## config.mk

```make
export PLATFORM = asap7
export DESIGN_NAME = seg7_scan_decoder
export DESIGN_NICKNAME = d
export VERILOG_FILES = /design/src/rtl/seg7_pkg.sv /design/src/rtl/seg7_pattern_decode.sv /design/src/rtl/seg7_scan_decoder.sv
export SDC_FILE = /design/constraint.sdc
export NUM_CORES = 1
export LEC_CHECK = 0
export BUFFER_PORTS_ARGS = -buffer_cell BUFx3_ASAP7_75t_R
export CORE_UTILIZATION = 50
export CORNER = BC
export CTS_CLUSTER_SIZE = 30
export DETAILED_ROUTE_END_ITERATION = 10
export PLACE_DENSITY = 0.69
export RECOVER_POWER = 25
export SETUP_SLACK_MARGIN = 5.0
export SYNTH_ARGS = -nofsm -noshare
export SYNTH_HDL_FRONTEND = slang
export SYNTH_SLANG_ARGS = --single-unit
```

## constraint.sdc

```tcl
# times in ps, capacitances in fF
create_clock -name clk -period 350 [get_ports clk]
set_input_delay 17.5 -clock clk [delete_from_list [all_inputs] [get_ports clk]]
set_output_delay 17.5 -clock clk [all_outputs]
set_load 0.5 [all_outputs]
```

## src/rtl/seg7_pkg.sv

```systemverilog
// ---------------------------------------------------------------------------
// seg7_pkg : shared 7-segment pattern constants and scan-decoder FSM encoding
// Rev 1.0
// ---------------------------------------------------------------------------
`default_nettype none

package seg7_pkg;

    // Active-low segment patterns, bit0 = a ... bit6 = g
    localparam logic [6:0] SEG_0     = 7'h40;
    localparam logic [6:0] SEG_1     = 7'h79;
    localparam logic [6:0] SEG_2     = 7'h24;
    localparam logic [6:0] SEG_3     = 7'h30;
    localparam logic [6:0] SEG_4     = 7'h19;
    localparam logic [6:0] SEG_5     = 7'h12;
    localparam logic [6:0] SEG_6     = 7'h02;
    localparam logic [6:0] SEG_7     = 7'h78;
    localparam logic [6:0] SEG_8     = 7'h00;
    localparam logic [6:0] SEG_9     = 7'h10;
    localparam logic [6:0] SEG_A     = 7'h08;
    localparam logic [6:0] SEG_B     = 7'h03;
    localparam logic [6:0] SEG_C     = 7'h46;
    localparam logic [6:0] SEG_D     = 7'h21;
    localparam logic [6:0] SEG_E     = 7'h06;
    localparam logic [6:0] SEG_F     = 7'h0E;
    localparam logic [6:0] SEG_BLANK = 7'h7F;

    localparam logic [0:0] HUNT    = 1'b0;
    localparam logic [0:0] COLLECT = 1'b1;

    typedef logic [0:0] scan_state_t;
    typedef logic [2:0] digit_idx_t;

endpackage

`default_nettype wire

```

## src/rtl/seg7_pattern_decode.sv

```systemverilog
// ---------------------------------------------------------------------------
// seg7_pattern_decode : active-low 7-segment pattern -> {valid, nibble}
// Rev 1.0
// ---------------------------------------------------------------------------
`default_nettype none

module seg7_pattern_decode
    import seg7_pkg::*;
(
    input  logic [6:0] pattern,
    output logic       valid,
    output logic [3:0] nibble
);

    always_comb begin
        valid  = 1'b1;
        nibble = 4'h0;
        case (pattern)
            SEG_0:   nibble = 4'h0;
            SEG_1:   nibble = 4'h1;
            SEG_2:   nibble = 4'h2;
            SEG_3:   nibble = 4'h3;
            SEG_4:   nibble = 4'h4;
            SEG_5:   nibble = 4'h5;
            SEG_6:   nibble = 4'h6;
            SEG_7:   nibble = 4'h7;
            SEG_8:   nibble = 4'h8;
            SEG_9:   nibble = 4'h9;
            SEG_A:   nibble = 4'hA;
            SEG_B:   nibble = 4'hB;
            SEG_C:   nibble = 4'hC;
            SEG_D:   nibble = 4'hD;
            SEG_E:   nibble = 4'hE;
            SEG_F:   nibble = 4'hF;
            default: valid  = 1'b0;
        endcase
    end

endmodule

`default_nettype wire

```

## src/rtl/seg7_scan_decoder.sv

```systemverilog
// ---------------------------------------------------------------------------
// seg7_scan_decoder : recovers the hex frame shown on a multiplexed display bus
// Rev 1.0
// ---------------------------------------------------------------------------
`default_nettype none

module seg7_scan_decoder
    import seg7_pkg::*;
#(
    parameter int NUM_DIGITS    = 4,
    parameter int STABLE_CYCLES = 4
)(
    input  logic                      clk,
    input  logic                      rst,
    input  logic [6:0]                seg_in,
    input  logic [NUM_DIGITS-1:0]     dig_sel,
    output logic [4*NUM_DIGITS-1:0]   value_out,
    output logic                      frame_valid,
    output logic                      frame_err,
    output logic                      seq_err
);

    localparam int         SAMPLE_W   = 7 + NUM_DIGITS;
    localparam logic [7:0] STABLE_MAX = 8'(STABLE_CYCLES);
    localparam digit_idx_t LAST_DIGIT = 3'(NUM_DIGITS - 1);

    logic [6:0]              seg_meta, seg_s;
    logic [NUM_DIGITS-1:0]   sel_meta, sel_s;
    logic [SAMPLE_W-1:0]     sample, prev_sample;
    logic [7:0]              stable_cnt;
    logic [3:0]              zero_cnt;
    logic                    sel_legal;
    digit_idx_t              sel_idx;
    logic                    capture;
    logic                    accept;
    logic                    pat_valid;
    logic [3:0]              pat_nibble;

    scan_state_t             state;
    digit_idx_t              expected;
    logic [4*NUM_DIGITS-1:0] digit_buf;
    logic                    bad;
    logic                    frame_done;

    // Synchronizers idle at all-ones: blank segments, no digit selected
    always_ff @(posedge clk or posedge rst) begin
        if (rst) begin
            seg_meta <= '1;
            seg_s    <= '1;
            sel_meta <= '1;
            sel_s    <= '1;
        end else begin
            seg_meta <= seg_in;
            seg_s    <= seg_meta;
            sel_meta <= dig_sel;
            sel_s    <= sel_meta;
        end
    end

    assign sample = {sel_s, seg_s};

    always_comb begin
        zero_cnt = 4'd0;
        sel_idx  = 3'd0;
        for (int i = 0; i < NUM_DIGITS; i++) begin
            if (!sel_s[i]) begin
                zero_cnt = zero_cnt + 4'd1;
                sel_idx  = 3'(i);
            end
        end
        sel_legal = (zero_cnt == 4'd1);
    end

    always_ff @(posedge clk or posedge rst) begin
        if (rst) begin
            prev_sample <= '1;
            stable_cnt  <= 8'd0;
        end else begin
            prev_sample <= sample;
            if ((sample != prev_sample) || !sel_legal) begin
                stable_cnt <= sel_legal ? 8'd1 : 8'd0;
            end else if (stable_cnt != STABLE_MAX) begin
                stable_cnt <= stable_cnt + 8'd1;
            end
        end
    end

    // Fires only on the step into saturation, so one capture per stable run
    assign capture = sel_legal && (sample == prev_sample)
                     && (stable_cnt == STABLE_MAX - 8'd1);

    seg7_pattern_decode u_decode (
        .pattern (seg_s),
        .valid   (pat_valid),
        .nibble  (pat_nibble)
    );

    always_comb begin
        accept = 1'b0;
        if (capture) begin
            if (sel_idx == 3'd0) begin
                accept = 1'b1;
            end else if ((state == COLLECT) && (sel_idx == expected)) begin
                accept = 1'b1;
            end
        end
    end

    always_ff @(posedge clk or posedge rst) begin
        if (rst) begin
            state       <= HUNT;
            expected    <= 3'd0;
            digit_buf   <= '0;
            bad         <= 1'b0;
            frame_done  <= 1'b0;
            value_out   <= '0;
            frame_valid <= 1'b0;
            frame_err   <= 1'b0;
            seq_err     <= 1'b0;
        end else begin
            frame_done  <= 1'b0;
            frame_valid <= 1'b0;
            frame_err   <= 1'b0;
            seq_err     <= 1'b0;

            if (frame_done) begin
                if (!bad) begin
                    value_out   <= digit_buf;
                    frame_valid <= 1'b1;
                end else begin
                    frame_err <= 1'b1;
                end
            end

            if (accept) begin
                for (int i = 0; i < NUM_DIGITS; i++) begin
                    if (sel_idx == 3'(i)) begin
                        digit_buf[4*i +: 4] <= pat_nibble;
                    end
                end
            end

            if (capture) begin
                if (sel_idx == 3'd0) begin
                    bad      <= !pat_valid;
                    expected <= 3'd1;
                    if (state == COLLECT) begin
                        seq_err <= 1'b1;
                    end
                    if (NUM_DIGITS == 1) begin
                        frame_done <= 1'b1;
                        state      <= HUNT;
                    end else begin
                        state <= COLLECT;
                    end
                end else if (state == COLLECT) begin
                    if (sel_idx == expected) begin
                        bad      <= bad | !pat_valid;
                        expected <= expected + 3'd1;
                        if (sel_idx == LAST_DIGIT) begin
                            frame_done <= 1'b1;
                            state      <= HUNT;
                        end
                    end else begin
                        seq_err <= 1'b1;
                        state   <= HUNT;
                    end
                end
            end
        end
    end

endmodule

`default_nettype wire

```

==> results of run 1 <==
==> metal layers <==
metal | GRT usage (%) | routed length (um) | vias up
M1 | - | - | 1382
M2 | 15.3 | 301 | 1946
M3 | 15.3 | 440 | 166
M4 | 2.29 | 75 | 23
M5 | 2.77 | 26 | 0
M6 | 0 | 0 | 0
M7 | 0 | 0 | -
==> layout by cell type (no fill, tap or decap), types with 6 or more instances in the layout <==
cell | synthesis | final
AND2x2 | 18 | 18
AND3x1 | 23 | 23
AND4x1 | 12 | 12
AO21x1 | 30 | 30
BUFx2 | 4 | 65
BUFx3 | 4 | 20
DFFASRHQNx1 | 82 | 82
INVx1 | 63 | 63
NAND2x1 | 16 | 16
NOR2x1 | 10 | 10
OA21x2 | 35 | 35
OR3x1 | 6 | 6
OR4x1 | 6 | 6
TIEHIx1 | 1 | 82
XNOR2x2 | 7 | 7
==> flip-flops by register name, summed over array words and instances (netlist names) <==
register and cells:
bad 1, digit_buf 16, expected 3, frame_done 1, frame_err 1, frame_valid 1, prev_sample 11, seg_meta 7
seg_s 7, sel_meta 4, sel_s 4, seq_err 1, stable_cnt 8, state 1, value_out 16
==> area by class of cell <==
class	instances	area [sq um]	share of cell area [%]
Timing Repair Buffer	77	5.98	8.89
Multi-Input combinational cell	194	19.8	29.4
Sequential cell	82	31.1	46.2
Tap cell	76	2.22	3.30
Tie cell	82	3.59	5.34
Clock inverter	7	1.11	1.65
Inverter	64	2.81	4.19
Clock buffer	9	0.656	0.976
==> worst max-delay path, cell delays in order (launching register included) <==
cell and delay, ps:
DFFASRHQNx1 79, NOR3x1 37, AND2x2 25, OR3x2 29, AND4x2 27, NAND2x1 17
AO221x1 21
==> worst paths after layout <==
check / endpoint / slack [ps] / depth (start not counted)
setup / recovery: expected[1]$_DFFE_PP0P_ / 96 / 6
hold / removal: seg_meta[2]$_DFF_PP1_ / 10 / 5
setup reg to reg: expected[1]$_DFFE_PP0P_ / 96 / 6
hold reg to reg: sel_s[3]$_DFF_PP1_ / 28 / 1
max in group asynchronous: value_out[14]$_DFFE_PP0P_ / 173 / 3
min in group asynchronous: stable_cnt[2]$_DFFE_PP0P_ / 53 / 2
==> per-stage QoR <==
step / cells / worst slack (ps) / util (%) / instance area [sq um] / hold slack, ps
after global routing: 591 / 87.2 / 62.5 / 67.2 / 6.14
after CTS: 591 / 98.4 / 62.7 / 67.4 / 4.68
after floorplan: 436 / 80.5 / - / 58.7 / 7.53
final: 591 / 95.7 / 62.5 / 67.2 / 10.0
after detailed placement: 531 / 105 / 58.1 / 62.4 / 17.7
after global placement: 531 / 107 / 58.1 / 62.4 / 17.7
==> where the power goes <==
group | internal, W | switching, W | total, W
Sequential | 0.000232 | 0.00000928 | 0.000241
Combinational | 0.0000263 | 0.0000310 | 0.0000573
Clock | 0.0000537 | 0.000141 | 0.000195
Total | 0.000312 | 0.000182 | 0.000494
==> kinds of logic after synthesis <==
family	after synthesis	synth area share (%)
flip-flops	82	56.3
AO/OA/AOI/OAI	75	13.6
XOR/XNOR	15	4.47
other	1	0.0793
AND/OR/NAND/NOR	104	17.7
buffers and inverters	78	7.74
==> flow_summary.toml, run 1 <==
[run_status]
status = "finished with violations"
violations = "max-capacitance violations, max-slew violations"

[setup_path]
critPathCaptureType = "flop"
critPathRequiredTime_ps = 387
r2r-start = "sel_s[3]$_DFF_PP1_"
critical_path_arrival_ps = 291
crit_path_max_fanout = 15
start_kind = "flop"
crit_start = "sel_s[3]$_DFF_PP1_"
crit_type = "reg2reg"

[drt]
drc = 0
wire_per_inst_um = 1.43
final_antenna_net_count = 0
route.vias.total = 3517
routed_wl_um = 843
initialDrtViolationCount = 84
viasPerCell = 5.95
dr.pass1.iters = 2

[logic_synthesis]
yosysTopAreaCell = "DFFASRHQNx1"
synthTopCellsByCount = "DFFASRHQNx1 (82), INVx1 (63), OA21x2 (35)"
synthesis.area_sq_um = 55.2
synth_seq_cells = 82
post_synth.cell_area_avg_sq_um = 0.155
yosys_warnings = 1
async_flop_share_pct = 100
synth_cell_types = 36
synth_top_area_share_pct = 56.3
netlist_instances = 355
synth_area_leaders = "DFFASRHQNx1 (56%), OA21x2 (6.5%), INVx1 (5.0%)"
synth_seq_area_share_pct = 56.3
yosysMostFrequentCell = "DFFASRHQNx1"
synth_flop_cell = "DFFASRHQNx1"

[clock_network]
cts_tree = "done"
htree_num_levels = 3
post_cts_resized = 0
clk_pin_slew_ps = 34
cts_setup_buffers = 0
cts_made_buffers = 9
cts_root_buf = "BUFx2"
cts-hold-fix-buffers = 44
clock_path_buffers = 2
cts.sinks = 82
clk_latency_ps = 50

[sta]
worst_pin_slew_ps = 356
finalCritPeriodShare_pct = 72.6
clock_skew_ps = 4.85
grt_setup_unrepaired = "false"
maxSlewHeadroom_pct = -11.2
finalHoldViolCount = 0
fmax_mhz = 3930
final.setup.tns_ps = 0
fin_crit_ps = 254
slew_viol_final = 48
setup_viol = 0

[floorplan]
dieArea_sq_um = 156
die_h_um = 12.5
die_width_um = 12.5
fp.coreArea_sq_um = 107
initial_core_util_pct = 51.3
io_pins = 32
rows = 38

[power_and_ir_drop]
power_w = 0.000494
power.density_nw_per_um2 = 7340
peakVddDrop_uv = 2670
p_leak_nw = 34.0

[global_route]
grt_start_max_net_pins = 48
grt_overflow = 0
first_global_vias = 3353
grt_pass1_wl_um = 1460
grt_usage_pct = 7.27

[placement]
post-dp-hpwl_um = 605
gp_congestion = 0.551
io_buffers = 31

[finish]
n_antenna_cell = 0
area.growth.synth_to_final_pct = 21.8
nFillCells = 591
layout-drive-gt1-share_pct = 32.6
nets = 523

[hold_path]
hp-start = "seg_in[2]"
hold_class = "in2reg"

[job]
maxCapViolations = 1
Power figures use the tool's default switching activity.
==> run 2: changes to the inputs <==
--- a/config.mk
+++ b/config.mk
@@ -5,6 +5,7 @@
 export SDC_FILE = /design/constraint.sdc
 export NUM_CORES = 1
 export LEC_CHECK = 0
+export ABC_AREA = 1
 export BUFFER_PORTS_ARGS = -buffer_cell BUFx3_ASAP7_75t_R
 export CORE_UTILIZATION = 50
 export CORNER = BC
==> constraint.sdc (replaced) <==
# times in ps, capacitances in fF
create_clock -name clk -period 242 [get_ports clk]
set_input_delay 12.1 -clock clk [delete_from_list [all_inputs] [get_ports clk]]
set_output_delay 12.1 -clock clk [all_outputs]
set_load 0.5 [all_outputs]
==> run 2 against run 1 <==
The flow now finishes without violations. Core utilization is 0.88 points higher. Combinational power is 99% higher. Largest power group unchanged. Global-route usage is 0.34 points lower. Critical endpoint is now digit_buf[8]$_DFFE_PP0P_. Routed wire length is 6.0% higher. Sequential power is 44% higher. Synthesized area is 12% higher. Worst setup slack worse by 81 ps. Critical path depth is 3 higher.
==> flow_summary.toml, run 2 <==
[floorplan]
dieArea_sq_um = 172
die_h_um = 13.1
initial_core_util_pct = 51.7
fp.coreArea_sq_um = 120
io_pins = 32
rows = 40
die_width_um = 13.1

[placement]
post-dp-hpwl_um = 687
gp_congestion = 0.541
post-place-ws_ps = 7.16
io_buffers = 31

[clock_network]
clk_latency_ps = 48
clk_pin_slew_ps = 19
cts.sinks = 82
htree_num_levels = 3
clock_path_buffers = 2
cts_tree = "done"
cts_root_buf = "BUFx4"
cts_made_buffers = 9
post_cts_resized = 0

[drt]
route.vias.total = 3609
wire_per_inst_um = 1.35
dr.pass1.iters = 3
routed_wl_um = 894
viasPerCell = 5.44
drc = 0
final_antenna_net_count = 0
initialDrtViolationCount = 38

[hold_path]
hold_class = "in2reg"

[global_route]
grt_usage_pct = 6.93
grt_overflow = 0
first_global_vias = 3645
grt_pass1_wl_um = 1580
grt_start_max_net_pins = 37

[logic_synthesis]
synth_cell_types = 30
yosys_warnings = 1
synth_seq_area_share_pct = 50.3
async_flop_share_pct = 100
synth_area_leaders = "DFFASRHQNx1 (50%), NAND2x1 (8.8%), INVx1 (5.0%)"
synthTopCellsByCount = "DFFASRHQNx1 (82), INVx1 (70), NAND2x1 (62)"
synth_flop_cell = "DFFASRHQNx1"
yosysMostFrequentCell = "DFFASRHQNx1"
netlist_instances = 404
post_synth.cell_area_avg_sq_um = 0.153
synth_top_area_share_pct = 50.3
synthesis.area_sq_um = 61.8
synth_seq_cells = 82
yosysTopAreaCell = "DFFASRHQNx1"

[sta]
slew_viol_final = 0
maxSlewHeadroom_pct = 11.7
fmax_mhz = 4400
grt_setup_unrepaired = "false"
finalHoldViolCount = 0
worst_pin_slew_ps = 283
hold_ws_ps = 8.91
worst_slack_ps = 14.8
fin_crit_ps = 227
finalCritPeriodShare_pct = 93.9
final.setup.tns_ps = 0
setup_viol = 0
clock_skew_ps = 3.01

[finish]
layout_common_cells = "DFFASRHQNx1 (82), TIEHIx1 (82), INVx1 (70)"
layout-drive-gt1-share_pct = 26.9
nets = 592
area.growth.synth_to_final_pct = 22.6
reg_top3 = "digit_buf x16, value_out x16, prev_sample x11"
n_antenna_cell = 0

[power_and_ir_drop]
seq_power_share_pct = 44.1
p_clk_share_pct = 41.3
power.density_nw_per_um2 = 10400
peakVddDrop_uv = 7090
swShare_pct = 32.1
pwr-share-comb_pct = 14.5
power.switching_w = 0.000252
p_int_w = 0.000533
p_leak_nw = 37.6

[run_status]
status = "finished, final reports clean"

[setup_path]
critical_path_arrival_ps = 261
critPathRequiredTime_ps = 276
start_kind = "flop"
critPathCaptureType = "flop"
crit_type = "reg2reg"
crit_path_max_fanout = 8

[job]
maxCapViolations = 0
## run 2: worst max-delay path, cell delays in order (launching register included)
cell	delay, ps
DFFASRHQNx1	65
XOR2x1	28
NOR2x1	13
NAND2x1	12
NOR2x2	13
NAND3x2	16
NOR3x2	20
BUFx6f	21
NAND3x1	11
NAND2x2	9
## run 2: logic make-up after synthesis
family,after synthesis,synth area share (%)
AO/OA/AOI/OAI,52,9.10
XOR/XNOR,20,5.35
buffers and inverters,85,7.59
flip-flops,82,50.3
other,1,0.0708
AND/OR/NAND/NOR,164,27.6
## run 2: cell type report
cell class,instances,area [sq um]
multi-input cells,236,26.0
clock buffers,12,1.40
tie cells,82,3.59
well taps,80,2.33
clock inverters,3,0.277
flip-flops and latches,82,31.1
inverters,74,3.32
repair buffers,94,7.81
fillers,616,43.7
## run 2: stage by stage
| step | std cells | power [W] | utilization [%] | instance area, sq um |
|---|---|---|---|---|
| after detailed placement | 599 | 0.000454 | 58.9 | 70.5 |
| after global placement | 599 | 0.000453 | 58.9 | 70.5 |
| after global routing | 663 | 0.000813 | 63.4 | 75.8 |
| final | 663 | 0.000786 | 63.4 | 75.8 |
| after floorplan | 485 | 0.000440 | - | 65.4 |
| after CTS | 660 | 0.000788 | 63.3 | 75.6 |
## run 2: layer usage
metal | wire [um] | track usage (%) | part of all wire (%)
M2 | 336 | 14.2 | 38
M3 | 480 | 14.9 | 54
M4 | 58 | 2.31 | 6.5
M5 | 19 | 2.42 | 2.1
M6 | 0 | 0 | 0
M7 | 0 | 0 | 0
## run 2: what timing repair did
| action | in CTS | in global routing |
|---|---|---|
| setup buffers | 2 | 3 |
| hold buffers | 44 | 0 |
| pin swaps | 1 | 0 |
| setup endpoints to repair | 6 | 6 |
| hold endpoints to repair | 11 | 0 |
## run 2: worst paths after layout
kind,startpoint,endpoint,slack (ps),cells after the start
min in group asynchronous,rst,prev_sample[8]$_DFF_PP1_,57,2
max,seg_s[6]$_DFF_PP1_,digit_buf[8]$_DFFE_PP0P_,15,9
min,dig_sel[0],sel_meta[0]$_DFF_PP1_,9,5
min reg2reg,sel_meta[2]$_DFF_PP1_,sel_s[2]$_DFF_PP1_,30,1
max in group asynchronous,rst,value_out[1]$_DFFE_PP0P_,109,3
max reg2reg,seg_s[6]$_DFF_PP1_,digit_buf[8]$_DFFE_PP0P_,15,9
## run 2: power by group through the flow
stage / combinational [W] / clock [W] / sequential, W
floorplan: 0.0000856 / 0 / 0.000355
global placement: 0.0000957 / 0 / 0.000357
detailed placement: 0.0000964 / 0 / 0.000358
CTS: 0.000112 / 0.000328 / 0.000348
global route: 0.000121 / 0.000345 / 0.000347
finish: 0.000114 / 0.000325 / 0.000347
